### src/rtl/multisim_pull_arbiter.sv
// Round-robin arbiter that fans one pull-channel stream out to NUM_REQ consumers through a one-beat buffer.
// Optional per-requester transfer counters are enabled with `define MULTISIM_PULL_ARB_STATS_EN.
module multisim_pull_arbiter #(
  parameter int DATA_WIDTH = 64,
  parameter int NUM_REQ    = 4,
  parameter int BURST_LEN  = 4
) (
  input  logic                  clk,
  input  logic                  rst_n,
  input  logic                  up_vld,
  output logic                  up_rdy,
  input  logic [DATA_WIDTH-1:0] up_data,
  input  logic [NUM_REQ-1:0]    req,
  output logic [NUM_REQ-1:0]    grant,
  output logic [NUM_REQ-1:0]    dn_vld,
  input  logic [NUM_REQ-1:0]    dn_rdy,
  output logic [DATA_WIDTH-1:0] dn_data
`ifdef MULTISIM_PULL_ARB_STATS_EN
  ,
  input  logic                  stats_clr,
  output logic [NUM_REQ*32-1:0] beat_count
`endif
);

  localparam int IDX_W = $clog2(NUM_REQ);
  localparam int CNT_W = (BURST_LEN == 0) ? 1 : $clog2(BURST_LEN + 1);

  typedef enum logic {IDLE, BURST} state_e;

  state_e                  state_q,    state_d;
  logic [NUM_REQ-1:0]      grant_q,    grant_d;
  logic [IDX_W-1:0]        gidx_q,     gidx_d;
  logic [IDX_W-1:0]        rr_ptr_q,   rr_ptr_d;
  logic [CNT_W-1:0]        beat_cnt_q, beat_cnt_d;
  logic                    buf_vld_q,  buf_vld_d;
  logic [IDX_W-1:0]        buf_dst_q,  buf_dst_d;
  logic [DATA_WIDTH-1:0]   buf_data_q, buf_data_d;

  logic             pick_found;
  logic [IDX_W-1:0] pick_idx;
  logic [IDX_W-1:0] cand;
  logic             accept;
  logic             drain;
  logic             last_beat;
  logic             req_gone;

  // NOTE: every variable driven in always_comb gets a default first, so no path can infer a latch.
  always_comb begin
    pick_found = 1'b0;
    pick_idx   = '0;
    cand       = '0;
    for (int k = 1; k <= NUM_REQ; k++) begin
      cand = IDX_W'((int'(rr_ptr_q) + k) % NUM_REQ);
      if (!pick_found && req[cand]) begin
        pick_found = 1'b1;
        pick_idx   = cand;
      end
    end
  end

  assign drain     = buf_vld_q && dn_rdy[buf_dst_q];
  assign up_rdy    = (state_q == BURST) && (!buf_vld_q || dn_rdy[buf_dst_q]);
  assign accept    = up_vld && up_rdy;
  assign last_beat = (BURST_LEN != 0) && accept && (beat_cnt_q == CNT_W'(BURST_LEN - 1));
  assign req_gone  = !req[gidx_q] && !accept;

  always_comb begin
    state_d    = state_q;
    grant_d    = grant_q;
    gidx_d     = gidx_q;
    rr_ptr_d   = rr_ptr_q;
    beat_cnt_d = beat_cnt_q;
    buf_vld_d  = buf_vld_q;
    buf_dst_d  = buf_dst_q;
    buf_data_d = buf_data_q;

    if (drain) buf_vld_d = 1'b0;
    // A load in the drain cycle wins, giving back-to-back beats.
    if (accept) begin
      buf_vld_d  = 1'b1;
      buf_dst_d  = gidx_q;
      buf_data_d = up_data;
      if (beat_cnt_q != '1) beat_cnt_d = beat_cnt_q + 1'b1;
    end

    case (state_q)
      IDLE: begin
        if (pick_found) begin
          state_d    = BURST;
          gidx_d     = pick_idx;
          grant_d    = NUM_REQ'(1) << pick_idx;
          beat_cnt_d = '0;
        end
      end
      BURST: begin
        if (last_beat || req_gone) begin
          state_d  = IDLE;
          rr_ptr_d = gidx_q;
          grant_d  = '0;
        end
      end
      default: state_d = IDLE;
    endcase
  end

  // NOTE: sequential state uses non-blocking assignments so all flops update together at the edge.
  always_ff @(posedge clk) begin
    if (!rst_n) begin
      state_q    <= IDLE;
      grant_q    <= '0;
      gidx_q     <= '0;
      rr_ptr_q   <= IDX_W'(NUM_REQ - 1);
      beat_cnt_q <= '0;
      buf_vld_q  <= 1'b0;
      buf_dst_q  <= '0;
      // NOTE: the data register is reset too because dn_data is visible and must read zero after reset.
      buf_data_q <= '0;
    end else begin
      state_q    <= state_d;
      grant_q    <= grant_d;
      gidx_q     <= gidx_d;
      rr_ptr_q   <= rr_ptr_d;
      beat_cnt_q <= beat_cnt_d;
      buf_vld_q  <= buf_vld_d;
      buf_dst_q  <= buf_dst_d;
      buf_data_q <= buf_data_d;
    end
  end

  always_comb begin
    dn_vld = '0;
    if (buf_vld_q) dn_vld[buf_dst_q] = 1'b1;
  end

  assign grant   = grant_q;
  assign dn_data = buf_data_q;

`ifdef MULTISIM_PULL_ARB_STATS_EN
  logic [NUM_REQ-1:0][31:0] stat_q, stat_d;

  always_comb begin
    stat_d = stat_q;
    for (int i = 0; i < NUM_REQ; i++) begin
      if (dn_vld[i] && dn_rdy[i]) stat_d[i] = stat_q[i] + 32'd1;
    end
    if (stats_clr) stat_d = '0;
  end

  always_ff @(posedge clk) begin
    if (!rst_n) stat_q <= '0;
    else        stat_q <= stat_d;
  end

  assign beat_count = stat_q;
`endif

`ifndef SYNTHESIS
  a_grant_onehot0: assert property (@(posedge clk) disable iff (!rst_n) $onehot0(grant_q));
  a_dn_vld_onehot0: assert property (@(posedge clk) disable iff (!rst_n) $onehot0(dn_vld));
  a_idle_no_rdy: assert property (@(posedge clk) disable iff (!rst_n) (state_q == IDLE) |-> !up_rdy);
`endif

endmodule

### config.mk
export PLATFORM = asap7
export DESIGN_NAME = multisim_pull_arbiter
export DESIGN_NICKNAME = d
export VERILOG_FILES = /design/src/rtl/multisim_pull_arbiter.sv
export SDC_FILE = /design/constraint.sdc
export NUM_CORES = 1
export LEC_CHECK = 0
export BUFFER_PORTS_ARGS = -buffer_cell BUFx2_ASAP7_75t_R
export CAP_MARGIN = 20
export CORE_MARGIN = 1.5
export CORE_UTILIZATION = 50
export CORNER = TC
export CTS_CLUSTER_SIZE = 16
export DETAILED_ROUTE_END_ITERATION = 8
export PLACE_DENSITY = 0.81
export SYNTH_ARGS = -nofsm -noshare
export SYNTH_HDL_FRONTEND = slang
export SYNTH_SLANG_ARGS = --single-unit
### constraint.sdc
# times in ps, capacitances in fF
create_clock -name clk -period 400 [get_ports clk]
set_clock_uncertainty 10 [all_clocks]
set_input_delay 80 -clock clk [delete_from_list [all_inputs] [get_ports clk]]
set_output_delay 80 -clock clk [all_outputs]
set_load 2 [all_outputs]
; Word level (Yosys, flattened, before mapping)
; Index checks and enable logic that the tools add are counted.
[totals]
register_bits = 79
in_bits = 75
output_inout_bits = 73
wordCells = 82
[op_classes]
add_sub_neg = 5
order_cmp = 7
eq_ne = 4
shifts = 1
muxes = 35
n_bitwise = 1
n_reduce_logical = 21
[ops]
columns = cell, count
row1 = 2-bit by 3-bit less-than comparator with 1-bit output (second input constant), 6
row2 = 1-bit two-way mux, 15
row3 = 1-bit binary-select mux with 2-bit select, 6
row4 = 3-bit two-way mux, 4
row5 = 4-bit two-way mux, 3
row6 = 1-bit logical AND, 9
row7 = 2-bit two-way mux, 4
row8 = 4-bit case mux with 2 select lines, 1
row9 = 1-bit logical NOT, 6
row10 = 2-bit AND reduction, 3
row11 = 2-bit by 1-bit adder with 2-bit output (second input constant), 2
row12 = 2-bit adder (second input constant), 2
row13 = 1-bit by 2-bit left shift with 4-bit output (first input constant), 1
row14 = 3-bit by 1-bit adder with 3-bit output (second input constant), 1
row15 = 3-bit by 2-bit equality test with 1-bit output (second input constant), 1
row16 = 3-bit != test (second input constant), 1
row17 = 1-bit demux with 2-bit select, 1
row18 = 2-bit by 1-bit greater-or-equal comparator with 1-bit output (second input constant), 1
row19 = 1-bit logical OR, 2
row20 = 2-bit by 1-bit != test with 1-bit output (second input constant), 1
row21 = 2-bit != test (second input constant), 1
row22 = 1-bit case mux with 2 select lines, 1
row23 = 2-bit nonzero test, 1
row24 = 1-bit inverter, 1

; Longest topological paths before layout
; Gate-level depths: netlist (run 1).
[logic_depth]
ltp_word = 16
mapped_depth = 7
mapped_depth_nobuf = 6

; Worst setup path before layout (run 1)
; OpenSTA, ideal clock, no wires.
[synth_timing]
path_type = register -> register
start = register buf_dst_q[0]
end = register buf_data_q[39] (netlist: dn_data[39])
setup_ps = 20.1
t_arrival_ps = 268.4
t_required_ps = 369.9
setup_slack_ps = 101.5
stages_incl_launch_ff = 7
path_buffers = 2
period_less_slack_ps = 298.5
path_cell_list = DFFHQNx1 NOR2x1 OA211x2 AOI211x1 BUFx2 BUFx2 OA211x2
[synth_between]
elab_chain_len = 5
[synth_rtl]
columns = item, line_no
row1 = "start, declared", 36  ; logic [IDX_W-1:0] buf_dst_q, buf_dst_d;
row2 = "start signal, assigned", 125  ; buf_dst_q <= buf_dst_d;
row3 = 1-bit binary-select mux with 2-bit select, 62  ; assign up_rdy = (state_q == BURST) && (!buf_vld_q || dn_rdy[buf_dst_q]);
row4 = 1-bit two-way mux (implied by the code), 62
row5 = 1-bit logical OR, 62
row6 = 1-bit logical AND, 62
row7 = 1-bit logical AND, 63  ; assign accept = up_vld && up_rdy;
row8 = "end signal, assigned", 126  ; buf_data_q <= buf_data_d;
row9 = "end, declared", 37  ; logic [DATA_WIDTH-1:0] buf_data_q, buf_data_d;
; No other way between the ends. The select of a mux whose other input is x is not followed.
; A chain may end at the register's enable or synchronous reset.

; Worst setup path after layout (run 1)
[layout_timing]
start = register buf_dst_q[0]
end = output up_rdy
[layout_between]
elab_chain_len = 4
[layout_rtl]
columns = item, line_no
row1 = 1-bit binary-select mux with 2-bit select, 62
row2 = 1-bit two-way mux (implied by the code), 62
row3 = 1-bit logical OR, 62
row4 = 1-bit logical AND, 62
row5 = "end, declared", 11  ; output logic up_rdy,
; No other way between the ends. The select of a mux whose other input is x is not followed.

==> results of run 1 <==
-- worst paths after layout --
path              slack [ps]            end
hold reg to reg           52  beat_cnt_q[2]
setup / recovery          32         up_rdy
setup reg to reg          70    dn_data[30]
hold / removal            51    dn_data[46]
-- kinds of logic after synthesis --
family                 after synthesis
AND/OR/NAND/NOR                     99
flip-flops                          79
AO/OA/AOI/OAI                       98
buffers and inverters              108
-- power breakdown --
part	internal, mW	leakage, nW	switching [mW]
combinational	0.0632	38.6	0.0575
clock	0.0644	2.04	0.0827
sequential	0.262	17.7	0.00866
-- Yosys cell counts (2+ instances only) --
library cell / number
AND3x1: 4
AO21x1: 8
OR2x2: 65
AO32x1: 5
OA211x2: 75
OAI21x1: 2
AND2x2: 6
OR4x1: 2
INVx1: 85
OA21x2: 3
NAND2x1: 8
NOR2x1: 6
DFFHQNx1: 79
OR3x1: 7
BUFx2: 22
AO21x2: 2
-- per-layer routing --
metal,part of all wire (%),vias to the layer above
M6,0,0
M1,-,1528
M3,42,290
M4,14,86
M5,7.3,0
M7,0,-
M2,37,1875
-- cell type report --
class | count | area [sq um] | area share (%)
flip-flops and latches | 79 | 23.04 | 37.33
multi-input cells | 197 | 20.00 | 32.41
repair buffers | 152 | 11.21 | 18.17
inverters | 85 | 3.718 | 6.024
well taps | 72 | 2.100 | 3.402
clock buffers | 12 | 1.371 | 2.221
clock inverters | 3 | 0.2770 | 0.4489
-- registers in the layout, indices dropped and copies added (netlist names) --
name        flops
buf_vld_q       1
rr_ptr_q        2
beat_cnt_q      3
state_q         1
grant           4
gidx_q          2
dn_data        64
buf_dst_q       2
-- worst reg2reg max path, stage by stage, from the launching register on --
cell and delay (ps):
DFFHQNx1 79, NOR2x1 23, OA211x2 44, AO211x2 31, BUFx3 49, OR2x2 55
OA211x2 35
-- per-stage QoR --
step                      setup slack [ps]  util [%]  total power, mW  instance area [sq um]  std cells
final                                31.88     64.61           0.5383                  61.72        600
after global routing                 16.73     64.61           0.5550                  61.72        600
after CTS                            29.17     64.61           0.5417                  61.72        600
after detailed placement             68.93     62.88           0.4027                  60.07        585
after global placement               72.62     62.88           0.4013                  60.07        585
after floorplan                      101.5         -           0.3635                  48.51        384
==> metrics, run 1 <==
most frequent cells in the layout BUFx2 (157), INVx1 (85), DFFHQNx1 (79); M3 wirelength from detailed routing 461 um; count of hold buffers inserted by post-cts repair 0; peak ir drop on the vdd network 2762 uV; relative slew slack 63.73%; die footprint 165.1 sq um; compound-gate portion of the synthesized area 23.29%; Clock Sinks 79; cts repair resizes 0; top-area cell type share of the netlist area 47.49%; Worst Max-Slew Pin Slew 116.1 ps; run status finished clean; filler cell count 542; worst-path cell chain NOR2x1, OA211x2, AO21x1, NOR2x1, BUFx2; Synth area leaders DFFHQNx1 (47%), OA211x2 (18%), OR2x2 (12%), INVx1 (7.7%), BUFx2 (3.3%); number of hold-slack violations in the final timing report 0; cell with the biggest individual delay on the critical path DFFHQNx1; TritonCTS clock tree built; pin count of the biggest net entering global routing 50; reg2reg start buf_dst_q[0]; Finish-stage setup viols 0; wire length the detailed router placed on M2 407 um; yosys synthesis warning count 1; largest incremental delay on the critical path 79 ps; main combinational cell family by area after synthesis compound AO/OA/AOI/OAI gates; Netlist Area Pre-Place 48.51 sq um; DRC violations left 0; buffers and inverters on the worst path 1; Max Clk Rate 2717 MHz; total via count after detailed routing 3,779; flip-flop cell with the highest count after synthesis DFFHQNx1; count of distinct cell types in the synthesized netlist 21; Worst path depth 5; M4 Track Usage GR 3.778%; floorplan die width 12.85 um; critical path capture point type output port; Hold Startpoint up_data[46]; most common cell after layout, fill and taps aside BUFx2; total clock buffers created by CTS 9; Syn Area/Cell 0.1263 sq um; area growth from synthesis to final layout 27.23%; GRT Resource Usage Total 7.950%; CP dominant cell by count NOR2x1; crit path max fanout 6; n_diodes 0; reported leakage power 58.30 nW; number of iterations in the first detailed-routing pass 4; required time at the worst-slack endpoint 310 ps; routed length on M4 151 um; Pins Over Slew Limit 0; M2 layer usage reported by global route 17.21%; biggest area consumer among synthesized cells DFFHQNx1; post-CTS setup buffer count 0; fraction of the mapped netlist area in adder cells 0%; number of routed nets with antenna violations 0; final critical-path share of the clock period 92.03%; total core area 95.53 sq um; count of maximum capacitance violations 0; simple-gate share of the synthesized area 17.94%; total power density per cell area 8722 nW/um^2; global-route wire length before repair 1712 um; area share of xor/xnor cells in the synthesized design 0%; R2R depth 6; number of top-level pins 148; Die H 12.85 um; Starting Density 50.78%; data arrival time of the critical path 278 ps; net count of the mapped netlist 459; Clock Root Buffer BUFx2; flop and latch count out of synthesis 79; Post-layout nets 599; post-route minimum period 368.1 ps; HPWL after DPL 840.3 um; Core Rows 36; setup tns final 0 ps; Top Usage Layer GRT M2; unrepaired setup endpoints after global routing no; sequential cell area fraction in the yosys report 47.49%; detailed-route wire length per cell 1.833 um; via count of the first global-routing pass 3,620; clock latency on the worst-skew pair 66 ps; FFs w/ async S/R, synth 0%; global-route track usage on M3 14.37%; ratio of cells with drive above 1 in the final layout 60.42%; total detailed-routing wirelength 1100 um; Hold/Removal Path Class in -> reg; aggregate global routing overflow 0; clock-pin transition on the worst setup and hold timing paths 41 ps; drt initial violations 99; worst hold path stage count 3; kind of cell with the highest combined delay on the critical path flip-flops; Avg Vias per Cell 6.298; Placer Congestion 0.5213; start-to-end type of the worst setup path reg -> out; synthesized netlist cell count 384; worst hold slack across all endpoints 51.31 ps; Bufs on Longest Clock Path 2; type of element launching the critical path flip-flop; H-Tree Level Count 3; Critical path origin buf_dst_q[0]; Port Buf Inserts 147
No activity file was read; power rests on OpenSTA's default activity.
==> run 2, diff against run 1 <==
==> constraint.sdc (replaced) <==
# times in ps, capacitances in fF
create_clock -name clk -period 400 [get_ports clk]
set_clock_uncertainty 10 [all_clocks]
set_input_delay 0 -clock clk [delete_from_list [all_inputs] [get_ports clk]]
set_output_delay 0 -clock clk [all_outputs]
set_load 2 [all_outputs]
==> metrics, run 2 (synthesis results as in run 1) <==
final critical-path share of the clock period 83.90%; Core Rows 36; most common cell after layout, fill and taps aside BUFx2; DRC violations left 0; HPWL after DPL 858 um; Max Clk Rate 2980 MHz; crit path max fanout 40; H-Tree Level Count 3; Starting Density 50.78%; hold-critical path endpoint dn_data[24]; run status finished clean; total clock buffers created by CTS 9; Die H 12.85 um; n_diodes 0; Finish-stage setup viols 0; reg-to-reg critical path endpoint dn_data[41]; Hold/Removal Path Class in -> reg; Worst Max-Slew Pin Slew 98.92 ps; ratio of cells with drive above 1 in the final layout 69.53%; clock-pin transition on the worst setup and hold timing paths 41 ps; die footprint 165.1 sq um; total via count after detailed routing 4,577; peak ir drop on the vdd network 3679 uV; R2R depth 7; final non-filler cell area 73.59 sq um; number of hold-slack violations in the final timing report 0; Placer Congestion 0.5234; sequential standard cell area 23.04 sq um; Bufs on Longest Clock Path 2; relative slew slack 69.09%; number of iterations in the first detailed-routing pass 4; register-to-register setup slack 64 ps; max FFs per register 64; reported leakage power 70.41 nW; total core area 95.53 sq um; via count of the first global-routing pass 4,419; clock latency on the worst-skew pair 64 ps; filler cell count 432; floorplan die width 12.85 um; Hold Startpoint up_data[24]; Avg Vias per Cell 6.038; total power density per cell area 8084 nW/um^2; TritonCTS clock tree built; aggregate global routing overflow 0; reg2reg start buf_dst_q[0]; start-to-end type of the worst setup path reg -> reg; Clock Root Buffer BUFx2; cts repair resizes 0; Placement Setup Slack 87.42 ps; area growth from synthesis to final layout 51.70%; final setup slack of the worst path 64.39 ps; drt initial violations 105; total power of the final layout 0.5949 mW; detailed-route wire length per cell 1.774 um; global-route wire length before repair 2055 um; Port Buf Inserts 147; Post-layout nets 756; GRT Resource Usage Total 9.457%; setup tns final 0 ps; Clock Sinks 79; area of combinational cells with multiple inputs 20.00 sq um; Layout Utilization 77.03%; number of top-level pins 148; type of element launching the critical path flip-flop; total detailed-routing wirelength 1345 um; placed standard-cell area 60.16 sq um; pin count of the biggest net entering global routing 46; data arrival time of the critical path 390 ps; unrepaired setup endpoints after global routing no; required time at the worst-slack endpoint 454 ps; critical path capture point type flip-flop; worst hold path stage count 5; Pins Over Slew Limit 0; post-route minimum period 335.6 ps; number of routed nets with antenna violations 0; most frequent cells in the layout BUFx2 (314), INVx1 (85), DFFHQNx1 (79); count of maximum capacitance violations 0
-- run 2: cell types whose count changed in the layout (fill, tap and decap cells not counted) --
cell	before	now
BUFx24	1	2
INVx5	2	1
BUFx2	157	314
BUFx3	4	5
-- run 2: how the worst max path moves through the flow --
stage | startpoint | to | slack, ps | depth (start not counted)
after detailed placement | buf_dst_q[0] | state_q | 87 | 6
final | buf_dst_q[0] | dn_data[41] | 64 | 7
after CTS | buf_dst_q[0] | dn_data[41] | 68 | 7
after global routing | buf_dst_q[1] | dn_data[41] | 55 | 7
after global placement | buf_dst_q[0] | state_q | 92 | 6
after floorplan | buf_dst_q[0] | dn_data[39] | 101 | 6
-- run 2: layer usage --
metal  wire length, um  GRT usage [%]
M2                 468          19.53
M3                 652          19.16
M4                 144          3.609
M5                  80          3.836
M6                   0              0
M7                   0              0
-- run 2: final cells by class --
class | count | share of cell area (%)
clock inverters | 2 | 0.2378
repair buffers | 309 | 30.81
clock buffers | 14 | 2.556
well taps | 72 | 2.853
multi-input cells | 197 | 27.18
inverters | 85 | 5.053
flip-flops and latches | 79 | 31.31
-- run 2: worst max-delay path, stage by stage, from the launching register on --
cell and delay (ps):
DFFHQNx1 78, NOR2x1 23, OA211x2 44, AO211x2 48, BUFx6f 42, OR2x2 32, OA211x2 35, BUFx2 20
-- run 2: stage by stage --
stage	hold slack, ps	cells
detailed placement	44.95	586
global placement	44.52	586
floorplan	26.18	384
global route	0.8840	758
CTS	-25.95	724
finish	5.997	758
-- run 2: report_power, final --
group / switching [mW] / internal (mW)
registers: 0.00895 / 0.262
logic: 0.0670 / 0.0842
clock network: 0.0830 / 0.0898
total: 0.159 / 0.436
-- run 2: timing repair --
item	CTS	global route
hold buffers	122	34
hold endpoints to repair	74	19
setup buffers	0	0
==> run 3, diff against run 2 <==
Clock period 400 ps to 346 ps, I/O delays scaled along.
==> metrics, run 3 (synthesis results as in run 1) <==
global-route wire length before repair 1997 um; DRC violations left 0; unrepaired setup endpoints after global routing no; total power of the final layout 0.6264 mW; post-route minimum period 324.8 ps; Bufs on Longest Clock Path 2; worst hold path stage count 5; Hold/Removal Path Class in -> reg; clock latency on the worst-skew pair 65 ps; floorplan die width 12.85 um; n_diodes 0; count of maximum capacitance violations 0; Finish-stage setup viols 0; Avg Vias per Cell 6.073; reported leakage power 68.96 nW; critical path capture point type flip-flop; number of iterations in the first detailed-routing pass 3; crit path max fanout 56; register-to-register setup slack 21 ps; pin count of the biggest net entering global routing 57; ratio of cells with drive above 1 in the final layout 69.40%; H-Tree Level Count 3; total via count after detailed routing 4,585; number of routed nets with antenna violations 0; reg-to-reg critical path endpoint dn_data[33]; run status finished clean; GRT Resource Usage Total 9.196%; total clock buffers created by CTS 9; most common cell after layout, fill and taps aside BUFx2; R2R depth 6; Port Buf Inserts 147; setup tns final 0 ps; number of hold-slack violations in the final timing report 0; drt initial violations 109; type of element launching the critical path flip-flop; Pins Over Slew Limit 0; Post-layout nets 754; final critical-path share of the clock period 93.87%; peak ir drop on the vdd network 2977 uV; Worst Max-Slew Pin Slew 93.10 ps; Hold Startpoint up_vld; Starting Density 50.78%; capture point of the critical path dn_data[33]; Clock Root Buffer BUFx2; post-CTS setup buffer count 0; via count of the first global-routing pass 4,342; Max Clk Rate 3079 MHz; Critical path origin buf_dst_q[1]; max FFs per register 64; relative slew slack 70.91%; Core Rows 36; clock-pin transition on the worst setup and hold timing paths 39 ps; start-to-end type of the worst setup path reg -> reg; Clock Sinks 79; aggregate global routing overflow 0; most frequent cells in the layout BUFx2 (310), INVx1 (85), DFFHQNx1 (79); Die H 12.85 um; area growth from synthesis to final layout 49.86%; die footprint 165.1 sq um; detailed-route wire length per cell 1.766 um; total core area 95.53 sq um; total power density per cell area 8616 nW/um^2; total detailed-routing wirelength 1333 um; TritonCTS clock tree built; data arrival time of the critical path 368 ps; HPWL after DPL 837 um; required time at the worst-slack endpoint 389 ps; number of top-level pins 148; Placer Congestion 0.5142; reg2reg start buf_dst_q[1]
## run 3: cell count changes in the layout (fill, tap and decap cells not counted), sizes merged
cell  previous run  this run
BUF            323       317
INV             87        90
## run 3: worst min-delay path by stage
stage | to | slack, ps
6_report | beat_cnt_q[2] | 4
2_1_floorplan | grant[1] | 26
5_1_grt | dn_data[24] | 0.6
4_1_cts | dn_data[41] | -26
3_3_place_gp | dn_data[13] | 45
3_5_place_dp | dn_data[22] | 45
## run 3: layout make-up
class / count / area, sq um
Fill cell: 461 / 22.83
Timing Repair Buffer: 307 / 22.58
Tap cell: 72 / 2.100
Clock buffer: 10 / 0.8602
Multi-Input combinational cell: 197 / 20.00
Sequential cell: 79 / 23.04
Clock inverter: 5 / 0.3937
Inverter: 85 / 3.718
## run 3: layer usage
metal / global-route usage (%) / routed length (um)
M6: 0 / 0
M3: 19.00 / 653
M4: 3.369 / 157
M7: 0 / 0
M2: 18.69 / 454
M5: 3.761 / 67
## run 3: timing repair
action                                 in CTS  in global routing
resized for setup                           0                  0
hold buffers                              122                 32
endpoints found under the hold margin      74                 20
## run 3: report_power, final
group          internal (mW)  switching, mW  total, mW
clock network         0.0448         0.0940      0.139
registers              0.303        0.00924      0.312
logic                 0.0976         0.0779      0.176
## run 3: worst max-delay path, stage by stage, from the launching register on
cell and delay (ps):
DFFHQNx1 78, INVx1 25, OAI21x1 25, AO211x2 53
BUFx10 44, OR2x2 32, OA211x2 26
## run 3: metrics by stage
step                instance area [sq um]  std cells  utilization, %  worst slack (ps)  hold slack [ps]
floorplan                           48.51        384               -             47.49            26.18
global placement                    60.22        586           63.03             43.32            44.52
detailed placement                  60.22        586           63.03             38.04            44.92
CTS                                 70.36        723           73.66             21.66           -26.48
global route                        72.70        755           76.10             10.91           0.6090
finish                              72.70        755           76.10             21.20            4.068
